### src/rtl/paint_overlay_pipeline.sv
// Paint pipeline overlay stage: brush colour selector, crosshair cursor renderer
// and layer compositor feeding the VGA driver with one RGB888 pixel per request.
module paint_overlay_pipeline #(
    parameter  int WIDTH      = 640,
    parameter  int HEIGHT     = 480,
    parameter  int CURSOR_ARM = 2,
    localparam int XW         = $clog2(WIDTH),
    localparam int YW         = $clog2(HEIGHT)
) (
    input  logic          clk,
    input  logic          reset,
    input  logic          toggle,
    input  logic [XW-1:0] cursor_x,
    input  logic [YW-1:0] cursor_y,
    input  logic [XW-1:0] request_x,
    input  logic [YW-1:0] request_y,
    input  logic          cursor_visible,
    input  logic [2:0]    canvas1_color,
    input  logic [2:0]    canvas2_color,
    input  logic [2:0]    canvas3_color,
    input  logic [2:0]    canvas4_color,
    input  logic          canvas1_visible,
    input  logic          canvas2_visible,
    input  logic          canvas3_visible,
    input  logic          canvas4_visible,
    input  logic [7:0]    camera_r,
    input  logic [7:0]    camera_g,
    input  logic [7:0]    camera_b,
    output logic [2:0]    current_color,
    output logic [2:0]    cursor_color,
    output logic [7:0]    render_r,
    output logic [7:0]    render_g,
    output logic [7:0]    render_b
);

    localparam logic [2:0]  CODE_NONE  = 3'd0;
    localparam logic [2:0]  CODE_BLACK = 3'd1;
    // Arm length is assumed to fit the signed difference range of each axis.
    localparam logic [XW:0] ARM_X      = (XW+1)'(CURSOR_ARM);
    localparam logic [YW:0] ARM_Y      = (YW+1)'(CURSOR_ARM);

    function automatic logic [2:0] next_brush(input logic [2:0] code);
        return (code == 3'd7) ? CODE_BLACK : code + 3'd1;
    endfunction

    function automatic logic [23:0] palette(input logic [2:0] code);
        case (code)
            3'd1:    return 24'h000000;
            3'd2:    return 24'hFFFFFF;
            3'd3:    return 24'hFF0000;
            3'd4:    return 24'h00FF00;
            3'd5:    return 24'h0000FF;
            3'd6:    return 24'hFFFF00;
            3'd7:    return 24'hFF00FF;
            default: return 24'h000000;
        endcase
    endfunction

    logic        toggle_prev;
    logic [2:0]  brush_color;

    // toggle_prev resets high so a button held through reset release is ignored.
    always_ff @(posedge clk or negedge reset) begin
        if (!reset) begin
            toggle_prev <= 1'b1;
            brush_color <= CODE_BLACK;
        end else begin
            toggle_prev <= toggle;
            if (toggle && !toggle_prev)
                brush_color <= next_brush(brush_color);
        end
    end

    assign current_color = brush_color;

    // Stage p0: cursor hit test on the requested pixel
    logic signed [XW:0] dx_p0;
    logic signed [YW:0] dy_p0;
    logic        [XW:0] adx_p0;
    logic        [YW:0] ady_p0;
    logic               hit_p0;

    assign dx_p0  = $signed({1'b0, request_x}) - $signed({1'b0, cursor_x});
    assign dy_p0  = $signed({1'b0, request_y}) - $signed({1'b0, cursor_y});
    assign adx_p0 = dx_p0[XW] ? $unsigned(-dx_p0) : $unsigned(dx_p0);
    assign ady_p0 = dy_p0[YW] ? $unsigned(-dy_p0) : $unsigned(dy_p0);
    assign hit_p0 = ((dx_p0 == '0) && (ady_p0 <= ARM_Y)) ||
                    ((dy_p0 == '0) && (adx_p0 <= ARM_X));

    // Stage p1: registered cursor code, aligned with the canvas RAM read
    logic [2:0] cursor_code_p1;

    always_ff @(posedge clk or negedge reset) begin
        if (!reset)
            cursor_code_p1 <= CODE_NONE;
        else
            cursor_code_p1 <= hit_p0 ? brush_color : CODE_NONE;
    end

    assign cursor_color = cursor_code_p1;

    logic [2:0]  sel_code_p1;
    logic [23:0] rgb_p1;

    always_comb begin
        sel_code_p1 = CODE_NONE;
        if (cursor_visible && cursor_code_p1 != CODE_NONE)
            sel_code_p1 = cursor_code_p1;
        else if (canvas4_visible && canvas4_color != CODE_NONE)
            sel_code_p1 = canvas4_color;
        else if (canvas3_visible && canvas3_color != CODE_NONE)
            sel_code_p1 = canvas3_color;
        else if (canvas2_visible && canvas2_color != CODE_NONE)
            sel_code_p1 = canvas2_color;
        else if (canvas1_visible && canvas1_color != CODE_NONE)
            sel_code_p1 = canvas1_color;

        rgb_p1 = (sel_code_p1 == CODE_NONE) ? {camera_r, camera_g, camera_b}
                                            : palette(sel_code_p1);
    end

    assign render_r = rgb_p1[23:16];
    assign render_g = rgb_p1[15:8];
    assign render_b = rgb_p1[7:0];

endmodule

### config.mk
export PLATFORM = asap7
export DESIGN_NAME = paint_overlay_pipeline
export DESIGN_NICKNAME = d
export VERILOG_FILES = /design/src/rtl/paint_overlay_pipeline.sv
export SDC_FILE = /design/constraint.sdc
export NUM_CORES = 1
export LEC_CHECK = 0
export BUFFER_PORTS_ARGS = -buffer_cell BUFx2_ASAP7_75t_R
export CORE_AREA = 1.2 1.2 11.9 12.1
export CORNER = TC
export DETAILED_ROUTE_END_ITERATION = 16
export DIE_AREA = 0 0 13.1 13.3
export GPL_TIMING_DRIVEN = 0
export PLACE_DENSITY = 0.59
export SETUP_SLACK_MARGIN = 15.0
export SLEW_MARGIN = 20
export SYNTH_ARGS = -nofsm -noshare
export SYNTH_HDL_FRONTEND = slang
export SYNTH_SLANG_ARGS = --single-unit
### constraint.sdc
# times in ps, capacitances in fF
create_clock -name clk -period 700 [get_ports clk]
set_input_delay 175 -clock clk [delete_from_list [all_inputs] [get_ports clk]]
set_output_delay 175 -clock clk [all_outputs]
set_load 5 [all_outputs]
==> results of run 1 <==
## cells by family after synthesis
family / share of synthesized area (%)
AND/OR/NAND/NOR: 25.5
AO/OA/AOI/OAI: 37.7
other: 0.132
flip-flops: 7.99
XOR/XNOR: 18.4
adder cells (fa/ha/maj): 3.99
buffers and inverters: 6.23
## layer usage
layer  wire, microns  global-route usage (%)  up-vias
M7                 0                       0        -
M6                 0                       0        0
M5                55                    2.43        0
M4                91                    1.63       45
M3               340                    9.77      152
M2               277                    10.4     1540
M1                 -                       -     1268
## cells in the mapped netlist, types with 7 or more instances
library cell	instances
AO22x1	7
XOR2x2	11
MAJx2	7
AO21x1	31
XNOR2x2	25
OA31x2	7
AO221x1	7
OR3x1	7
OA21x2	19
AND3x1	12
AND2x2	10
NOR2x1	14
OR2x2	13
DFFASRHQNx1	7
INVx1	36
NAND2x1	18
## power by group through the flow
stage	sequential, uW	clock [uW]	combinational [uW]
6_report	17.2	13.2	106
5_1_grt	17.5	13.7	111
4_1_cts	17.3	13.3	107
3_5_place_dp	17.5	0	107
3_3_place_gp	17.4	0	106
2_1_floorplan	16.8	0	81.1
## layout make-up
cell class | instances | area share [%]
inverter | 38 | 3.82
tie | 7 | 0.691
multi-input combinational | 239 | 64.3
timing repair buffer | 111 | 18.3
clock buffer | 4 | 0.856
sequential | 7 | 5.99
tap | 78 | 5.14
buffer | 5 | 0.889
## through the flow
step | area (sq um) | setup WS, ps | total power [uW]
2_1_floorplan | 33.5 | 62.0 | 97.9
4_1_cts | 44.2 | 15.3 | 138
3_5_place_dp | 43.9 | 15.2 | 124
6_report | 44.3 | 30.7 | 137
5_1_grt | 44.3 | 15.8 | 143
3_3_place_gp | 43.9 | 18.0 | 124
## state kept, by name (all words and copies together), names as in the netlist
| signal | cells |
|---|---|
| current_color | 3 |
| cursor_color | 3 |
| toggle_prev | 1 |
## final timing paths
kind	cells after the start	slack (ps)	startpoint	to
setup / recovery	13	31	canvas2_color[0]	render_r[5]
hold / removal	1	63	current_color[2]	cursor_color[2]
setup reg to reg	2	533	current_color[0]	current_color[2]
hold reg to reg	1	63	current_color[2]	cursor_color[2]
max in group asynchronous	1	547	reset	current_color[0]
min in group asynchronous	1	126	reset	cursor_color[2]
## worst register-to-register path, delay by kind of cell (launching register included)
family           cells  stage delay, ps
flip-flops           1              80
AND/OR/NAND/NOR      1              40
XOR/XNOR             1              30
==> impl_metrics.ini, run 1 <==
[power_and_ir_drop]
swShare_pct = 45.8
p_clk_share_pct = 9.7
cellLeakagePower_uw = 0.0314
sequentialPowerShare_pct = 12.6
p_comb_share_pct = 77.8
max-vdd-ir-drop_uv = 1030
internal_power_uw = 74.1
p_switching_uw = 62.7
powerDensity_nw_per_um2 = 3090

[final_layout]
final_cell_mix = BUFx2, INVx1, AO21x1
multi_input_area_sq_um = 28.5
area_growth_pct = 33.3
nFillCells = 609
nNetsFinal = 496
final_common_cell = BUFx2
num_antenna_cells = 0
seq_area_sq_um = 2.65
fin_util_pct = 39.5
final_cells = 489
drive_gt1_share_pct = 55.5

[setup_path]
worstPathCellList = BUFx2, OR3x1, NAND2x1, AO32x1, AO21x1, AO32x1, OA21x2, BUFx2, INVx1, AND3x2, BUFx3, AO21x1, BUFx2
required_ps = 525
path_common_cell = BUFx2
endpoint_kind = output pin
crit_slowest_cell = AND3x2
worstSetupPathType = in -> out
slowest_delay_ps = 39
cp.arrival_ps = 494
cp-start-kind = input port
path_buf_inv = 5
crit_fanout = 10
cp_top_family = compound AO/OA/AOI/OAI gates

[logic_synthesis]
ys_async_sr_fraction_pct = 100
ys.flop_type = DFFASRHQNx1
syn_area_sq_um = 33.2
synth_top_area_cell = XNOR2x2
netlist_instances = 290
synth_top_area_share_pct = 12.1
ys.warnings.count = 1
syn_avg_cell_area_sq_um = 0.115
synthDistinctLibCells = 42
synthTopCellsByArea = XNOR2x2, AO21x1, DFFASRHQNx1
ys_ff_latch = 7
seq_area_frac_synth_pct = 7.99

[timing]
worstMarginPinSlew_ps = 65.0
relSlewSlack_pct = 79.7
setup_tns_ps = 0
fin_skew_ps = 1.09
fin_crit_ps = 669
setup_viol_count_final = 0
grt_setup_unrepaired = no
max_freq_ghz = 1.49
hold_ws_ps = 63.0
final_max_slew_viol_count = 0
timing.final.crit_share_pct = 95.6
timing_hold_violations_final = 0

[die]
die_x_microns = 13.1
core_sq_um = 112
die_h_microns = 13.3
io_pins = 112
num_rows = 39
fp.dieArea_sq_um = 174
start_util_pct = 29.7

[clock_network]
cts_setup_buffers = 0
insertion_delay_ps = 45
cts_tree = built
cts_buffers = 3
clock_path_buffers = 2
clk_pin_slew_ps = 12
htree_levels = 1
clock-sinks = 7
cts_resized = 0
postCtsHoldBufs = 0
cts_root_buffer = BUFx4

[drt]
routedWlPerCell_microns = 1.56
wl_microns = 764
vias_per_cell = 6.15
first_iter_violations = 41
firstDrtPassIters = 4
detail-route-antenna-nets = 0
drc = 0
vias = 3005

[global_route]
grt_max_degree = 11
grt_pass1_vias = 2879
grt_first_pass_wirelength_microns = 1200
track_usage_pct = 4.95
grt_overflow = 0

[job]
maxCapViolCount = 0

[worst_hold_path]
min_path_type = reg -> reg

[placed_design]
gp_congestion = 0.511
dp_hpwl_microns = 703
dp.cells = 485
portBuffers = 111

[outcome]
status = finished clean
Power figures use the tool's default switching activity.
==> inputs of run 2 (changes only) <==
--- a/config.mk
+++ b/config.mk
@@ -6,10 +6,10 @@
 export NUM_CORES = 1
 export LEC_CHECK = 0
 export BUFFER_PORTS_ARGS = -buffer_cell BUFx2_ASAP7_75t_R
-export CORE_AREA = 1.2 1.2 11.9 12.1
+export CORE_AREA = 2.5 2.5 13.2 13.4
 export CORNER = TC
 export DETAILED_ROUTE_END_ITERATION = 16
-export DIE_AREA = 0 0 13.1 13.3
+export DIE_AREA = 0 0 15.7 15.9
 export GPL_TIMING_DRIVEN = 0
 export PLACE_DENSITY = 0.59
 export SETUP_SLACK_MARGIN = 15.0
==> run 2 against run 1 <==
Compared with the run above:
- clock-buffer cell count is the same
- die area grew 43%
- clock skew grew 0.18 ps
- cell area is essentially flat
- sequential power is essentially flat
- clock power is essentially flat
- non-clock buffer count is the same
- combinational power is essentially flat
- critical path type unchanged
- critical endpoint is now render_b[1]
- utilization is essentially flat
==> impl_metrics.ini, run 2 (synthesis gave the netlist of run 1 again) <==
[final_layout]
final_common_cell = BUFx2
area_growth_pct = 33.2
fin_util_pct = 39.5
drive_gt1_share_pct = 55.2
final_cell_mix = BUFx2, INVx1, AO21x1
nNetsFinal = 496
num_antenna_cells = 0

[setup_path]
worstSetupEndpoint = render_b[1]
rr_endpoint = current_color[2]
endpoint_kind = output pin
crit_fanout = 10
required_ps = 525
reg2regPathDepth = 2
worstSetupPathType = in -> out
cp-start-kind = input port
r2r-start = current_color[0]
cp.arrival_ps = 497
rrSetupSlack_ps = 536
cp-startpoint = canvas2_color[0]

[worst_hold_path]
min_path_type = reg -> reg
hold_depth = 1

[timing]
relSlewSlack_pct = 79.2
worstMarginPinSlew_ps = 66.7
max_freq_ghz = 1.49
final_max_slew_viol_count = 0
grt_setup_unrepaired = no
fin_skew_ps = 1.27
timing.final.crit_share_pct = 96.0
setup_viol_count_final = 0
setup_tns_ps = 0
fin_crit_ps = 672
timing_hold_violations_final = 0

[die]
num_rows = 39
fp.dieArea_sq_um = 250
start_util_pct = 29.7
io_pins = 112
core_sq_um = 112
die_x_microns = 15.7
die_h_microns = 15.9

[power_and_ir_drop]
powerDensity_nw_per_um2 = 3100
max-vdd-ir-drop_uv = 1370
cellLeakagePower_uw = 0.0314

[drt]
wl_microns = 903
drc = 0
vias = 3026
routedLengthm2_microns = 352
first_iter_violations = 104
detail-route-antenna-nets = 0
wl_m3_microns = 337
routed-wl-m4_microns = 124
routedWlPerCell_microns = 1.85
vias_per_cell = 6.19
firstDrtPassIters = 3

[global_route]
gr-max-usage-layer = M2
grt_first_pass_wirelength_microns = 1380
grt_pass1_vias = 2896
grt_max_degree = 11
grt_use_m4_pct = 2.19
use_m2_pct = 8.90
grt_overflow = 0
grt_util_m3_pct = 7.01
track_usage_pct = 4.17

[placed_design]
portBuffers = 111
dp_hpwl_microns = 838
gp_congestion = 0.499

[clock_network]
clk_pin_slew_ps = 12
cts_buffers = 3
clock_path_buffers = 2
cts_tree = built
insertion_delay_ps = 46
clock-sinks = 7
cts_root_buffer = BUFx4
postCtsHoldBufs = 0
htree_levels = 1

[job]
maxCapViolCount = 0

[outcome]
status = finished clean
## run 2: worst min-delay path by stage
stage	slack [ps]	to	from
after floorplan	61	cursor_color[2]	current_color[2]
after CTS	63	cursor_color[2]	current_color[2]
final	63	cursor_color[2]	current_color[2]
after global routing	67	cursor_color[2]	current_color[2]
after detailed placement	63	cursor_color[2]	current_color[2]
after global placement	64	cursor_color[2]	current_color[2]
## run 2: worst max-delay path: stages
cell,delay (ps)
BUFx2,17
OR3x1,30
NAND2x1,16
AO32x1,27
AO22x1,23
AO221x1,24
INVx1,8
AO21x1,24
BUFx2,31
AND2x2,27
AO21x1,37
AO21x1,29
BUFx2,27
## run 2: metal layers
metal | part of all wire, % | vias up
M1 | - | 1268
M2 | 39 | 1554
M3 | 37 | 159
M4 | 14 | 45
M5 | 9.6 | 0
M6 | 0 | 0
M7 | 0 | -
## run 2: timing repair
item | CTS | global route
setup endpoints to repair | 0 | 10
gates resized for setup | 0 | 2
setup buffers | 0 | 0
## run 2: report_power, final
part	leakage [uW]	internal [uW]	switching, uW
Combinational	0.0298	51.8	55.1
Sequential	0.00115	13.2	3.81
Clock	0.000426	9.02	4.17
Total	0.0314	74.0	63.1
## run 2: cell type report
type | instances | area, sq um
Multi-Input combinational cell | 239 | 28.5
Inverter | 38 | 1.69
Fill cell | 606 | 67.8
Tap cell | 78 | 2.27
Sequential cell | 7 | 2.65
Timing Repair Buffer | 111 | 8.09
Clock buffer | 4 | 0.379
Tie cell | 7 | 0.306
Buffer | 5 | 0.394
## run 2: through the flow
stage	cell area, sq um	cells	total power, uW	hold WS (ps)	setup slack, ps
6_report	44.3	489	137	62.7	27.7
5_1_grt	44.3	489	143	66.6	15.4
4_1_cts	44.2	489	138	63.1	16.8
3_5_place_dp	43.9	485	125	62.7	16.9
3_3_place_gp	43.9	485	125	63.6	17.5
2_1_floorplan	33.5	296	97.9	60.5	62.0
==> inputs of run 3 (changes only) <==
--- a/config.mk
+++ b/config.mk
@@ -5,9 +5,12 @@
 export SDC_FILE = /design/constraint.sdc
 export NUM_CORES = 1
 export LEC_CHECK = 0
+export ABC_CLOCK_PERIOD_IN_PS = 700
 export BUFFER_PORTS_ARGS = -buffer_cell BUFx2_ASAP7_75t_R
+export CAP_MARGIN = 20
 export CORE_AREA = 2.5 2.5 13.2 13.4
 export CORNER = TC
+export CTS_BUF_LIST = BUFx8_ASAP7_75t_R
 export DETAILED_ROUTE_END_ITERATION = 16
 export DIE_AREA = 0 0 15.7 15.9
 export GPL_TIMING_DRIVEN = 0
==> run 3 against run 2 <==
Compared with the run above:
- worst hold slack improved by 0.18 ps
- sequential cell count unchanged
- die area unchanged
- via count about the same
- clock-buffer cell count decreased by 1
- total power increased by 4.6%
- global-route usage about the same
- critical path type unchanged
==> impl_metrics.ini, run 3 (synthesis gave the netlist of run 1 again) <==
[setup_path]
crit_slowest_cell = AO21x1
worstSetupPathType = in -> out
cp_top_family = compound AO/OA/AOI/OAI gates
endpoint_kind = output pin
crit_fanout = 10
path_buf_inv = 4
cp-start-kind = input port
cp.arrival_ps = 497
required_ps = 525
slowest_delay_ps = 37
worstPathCellList = BUFx2, OR3x1, NAND2x1, AO32x1, AO22x1, AO221x1, INVx1, AO21x1, BUFx2, AND2x2, AO21x1, AO21x1, BUFx2

[clock_network]
htree_levels = 1
cts_root_buffer = BUFx8
clock-sinks = 7
cts_tree = built
insertion_delay_ps = 41
cts_buffers = 3
clk_pin_slew_ps = 10
postCtsHoldBufs = 0
cts_resized = 0
cts_setup_buffers = 0
clock_path_buffers = 2

[die]
num_rows = 39
core_sq_um = 112
io_pins = 112
die_x_microns = 15.7
fp.dieArea_sq_um = 250
die_h_microns = 15.9
start_util_pct = 29.7

[power_and_ir_drop]
p_comb_share_pct = 74.6
cellLeakagePower_uw = 0.0317
sequentialPowerShare_pct = 11.9
p_switching_uw = 63.7
powerDensity_nw_per_um2 = 3230
max-vdd-ir-drop_uv = 1330
swShare_pct = 44.4
internal_power_uw = 79.7
p_clk_share_pct = 13.5

[drt]
detail-route-antenna-nets = 0
drc = 0
vias = 3029
vias_per_cell = 6.19
first_iter_violations = 100
firstDrtPassIters = 3
routedWlPerCell_microns = 1.85
wl_microns = 904

[final_layout]
num_antenna_cells = 0
final_common_cell = BUFx2
nFillCells = 605
finalInstanceArea_sq_um = 44.5
area_growth_pct = 33.8
drive_gt1_share_pct = 55.0
nNetsFinal = 496
final_cell_mix = BUFx2, INVx1, AO21x1

[placed_design]
pre_cts_ws_ps = 16.9
dpl_cell_area_sq_um = 43.9
dp_hpwl_microns = 838
gp_congestion = 0.499
portBuffers = 111

[timing]
finalWorstSetupSlack_ps = 27.7
worstMarginPinSlew_ps = 66.9
timing_hold_violations_final = 0
final_max_slew_viol_count = 0
relSlewSlack_pct = 79.1
fin_crit_ps = 672
grt_setup_unrepaired = no
timing.final.crit_share_pct = 96.0
setup_viol_count_final = 0
max_freq_ghz = 1.49
setup_tns_ps = 0
fin_skew_ps = 0.760

[global_route]
track_usage_pct = 4.17
grt_pass1_vias = 2904
grt_overflow = 0
grt_first_pass_wirelength_microns = 1380
grt_max_degree = 11

[job]
maxCapViolCount = 0

[worst_hold_path]
min_path_type = reg -> reg

[outcome]
status = finished clean
[run 3: cell types whose count changed in the layout (fill, tap and decap cells not counted)]
cell / previous run / this run
BUFx4: 3 / 0
BUFx8: 0 / 3
BUFx2: 115 / 114
INVx1: 36 / 37
[run 3: path summary, 6_finish.rpt]
path | startpoint | endpoint | slack (ps) | cells after the start
max | canvas2_color[0] | render_b[1] | 28 | 13
min | current_color[2] | cursor_color[2] | 63 | 1
max reg2reg | current_color[0] | current_color[2] | 537 | 2
min reg2reg | current_color[2] | cursor_color[2] | 63 | 1
max in group asynchronous | reset | toggle_prev | 543 | 1
min in group asynchronous | reset | current_color[1] | 131 | 1
[run 3: metrics by stage]
stage / std cells / utilization, % / power, uW / hold WS [ps]
after CTS: 489 / 39.7 / 145 / 63.2
after global placement: 485 / 39.2 / 125 / 63.6
final: 489 / 39.7 / 143 / 62.9
after global routing: 489 / 39.7 / 150 / 66.7
after detailed placement: 485 / 39.2 / 125 / 62.7
after floorplan: 296 / - / 97.9 / 60.5
[run 3: power by group through the flow]
stage | clock network, uW | registers [uW] | logic (uW)
after global placement | 0 | 17.2 | 107
after detailed placement | 0 | 17.2 | 108
after floorplan | 0 | 16.8 | 81.1
final | 19.4 | 17.0 | 107
after CTS | 19.5 | 17.1 | 108
after global routing | 20.1 | 17.3 | 112
[run 3: worst register-to-register path, stage delays in order, from the launching register on]
cell and delay [ps]:
DFFASRHQNx1 78, OR3x1 39, XNOR2x2 29
[run 3: metal layers]
layer  vias up  global-route usage (%)  routed length [microns]
M4          44                    2.19                      126
M5           0                    2.50                       86
M2        1557                    8.90                      351
M6           0                       0                        0
M1        1268                       -                        -
M3         160                    7.02                      339
M7           -                       0                        0
[run 3: area by class of cell]
type	count	area, sq um	share of cell area [%]
timing repair buffer	111	8.09	18.2
multi-input combinational	239	28.5	64.1
tap	78	2.27	5.12
buffer	5	0.394	0.886
sequential	7	2.65	5.97
tie	7	0.306	0.689
inverter	38	1.69	3.80
clock inverter	1	0.0437	0.0984
clock buffer	3	0.525	1.18
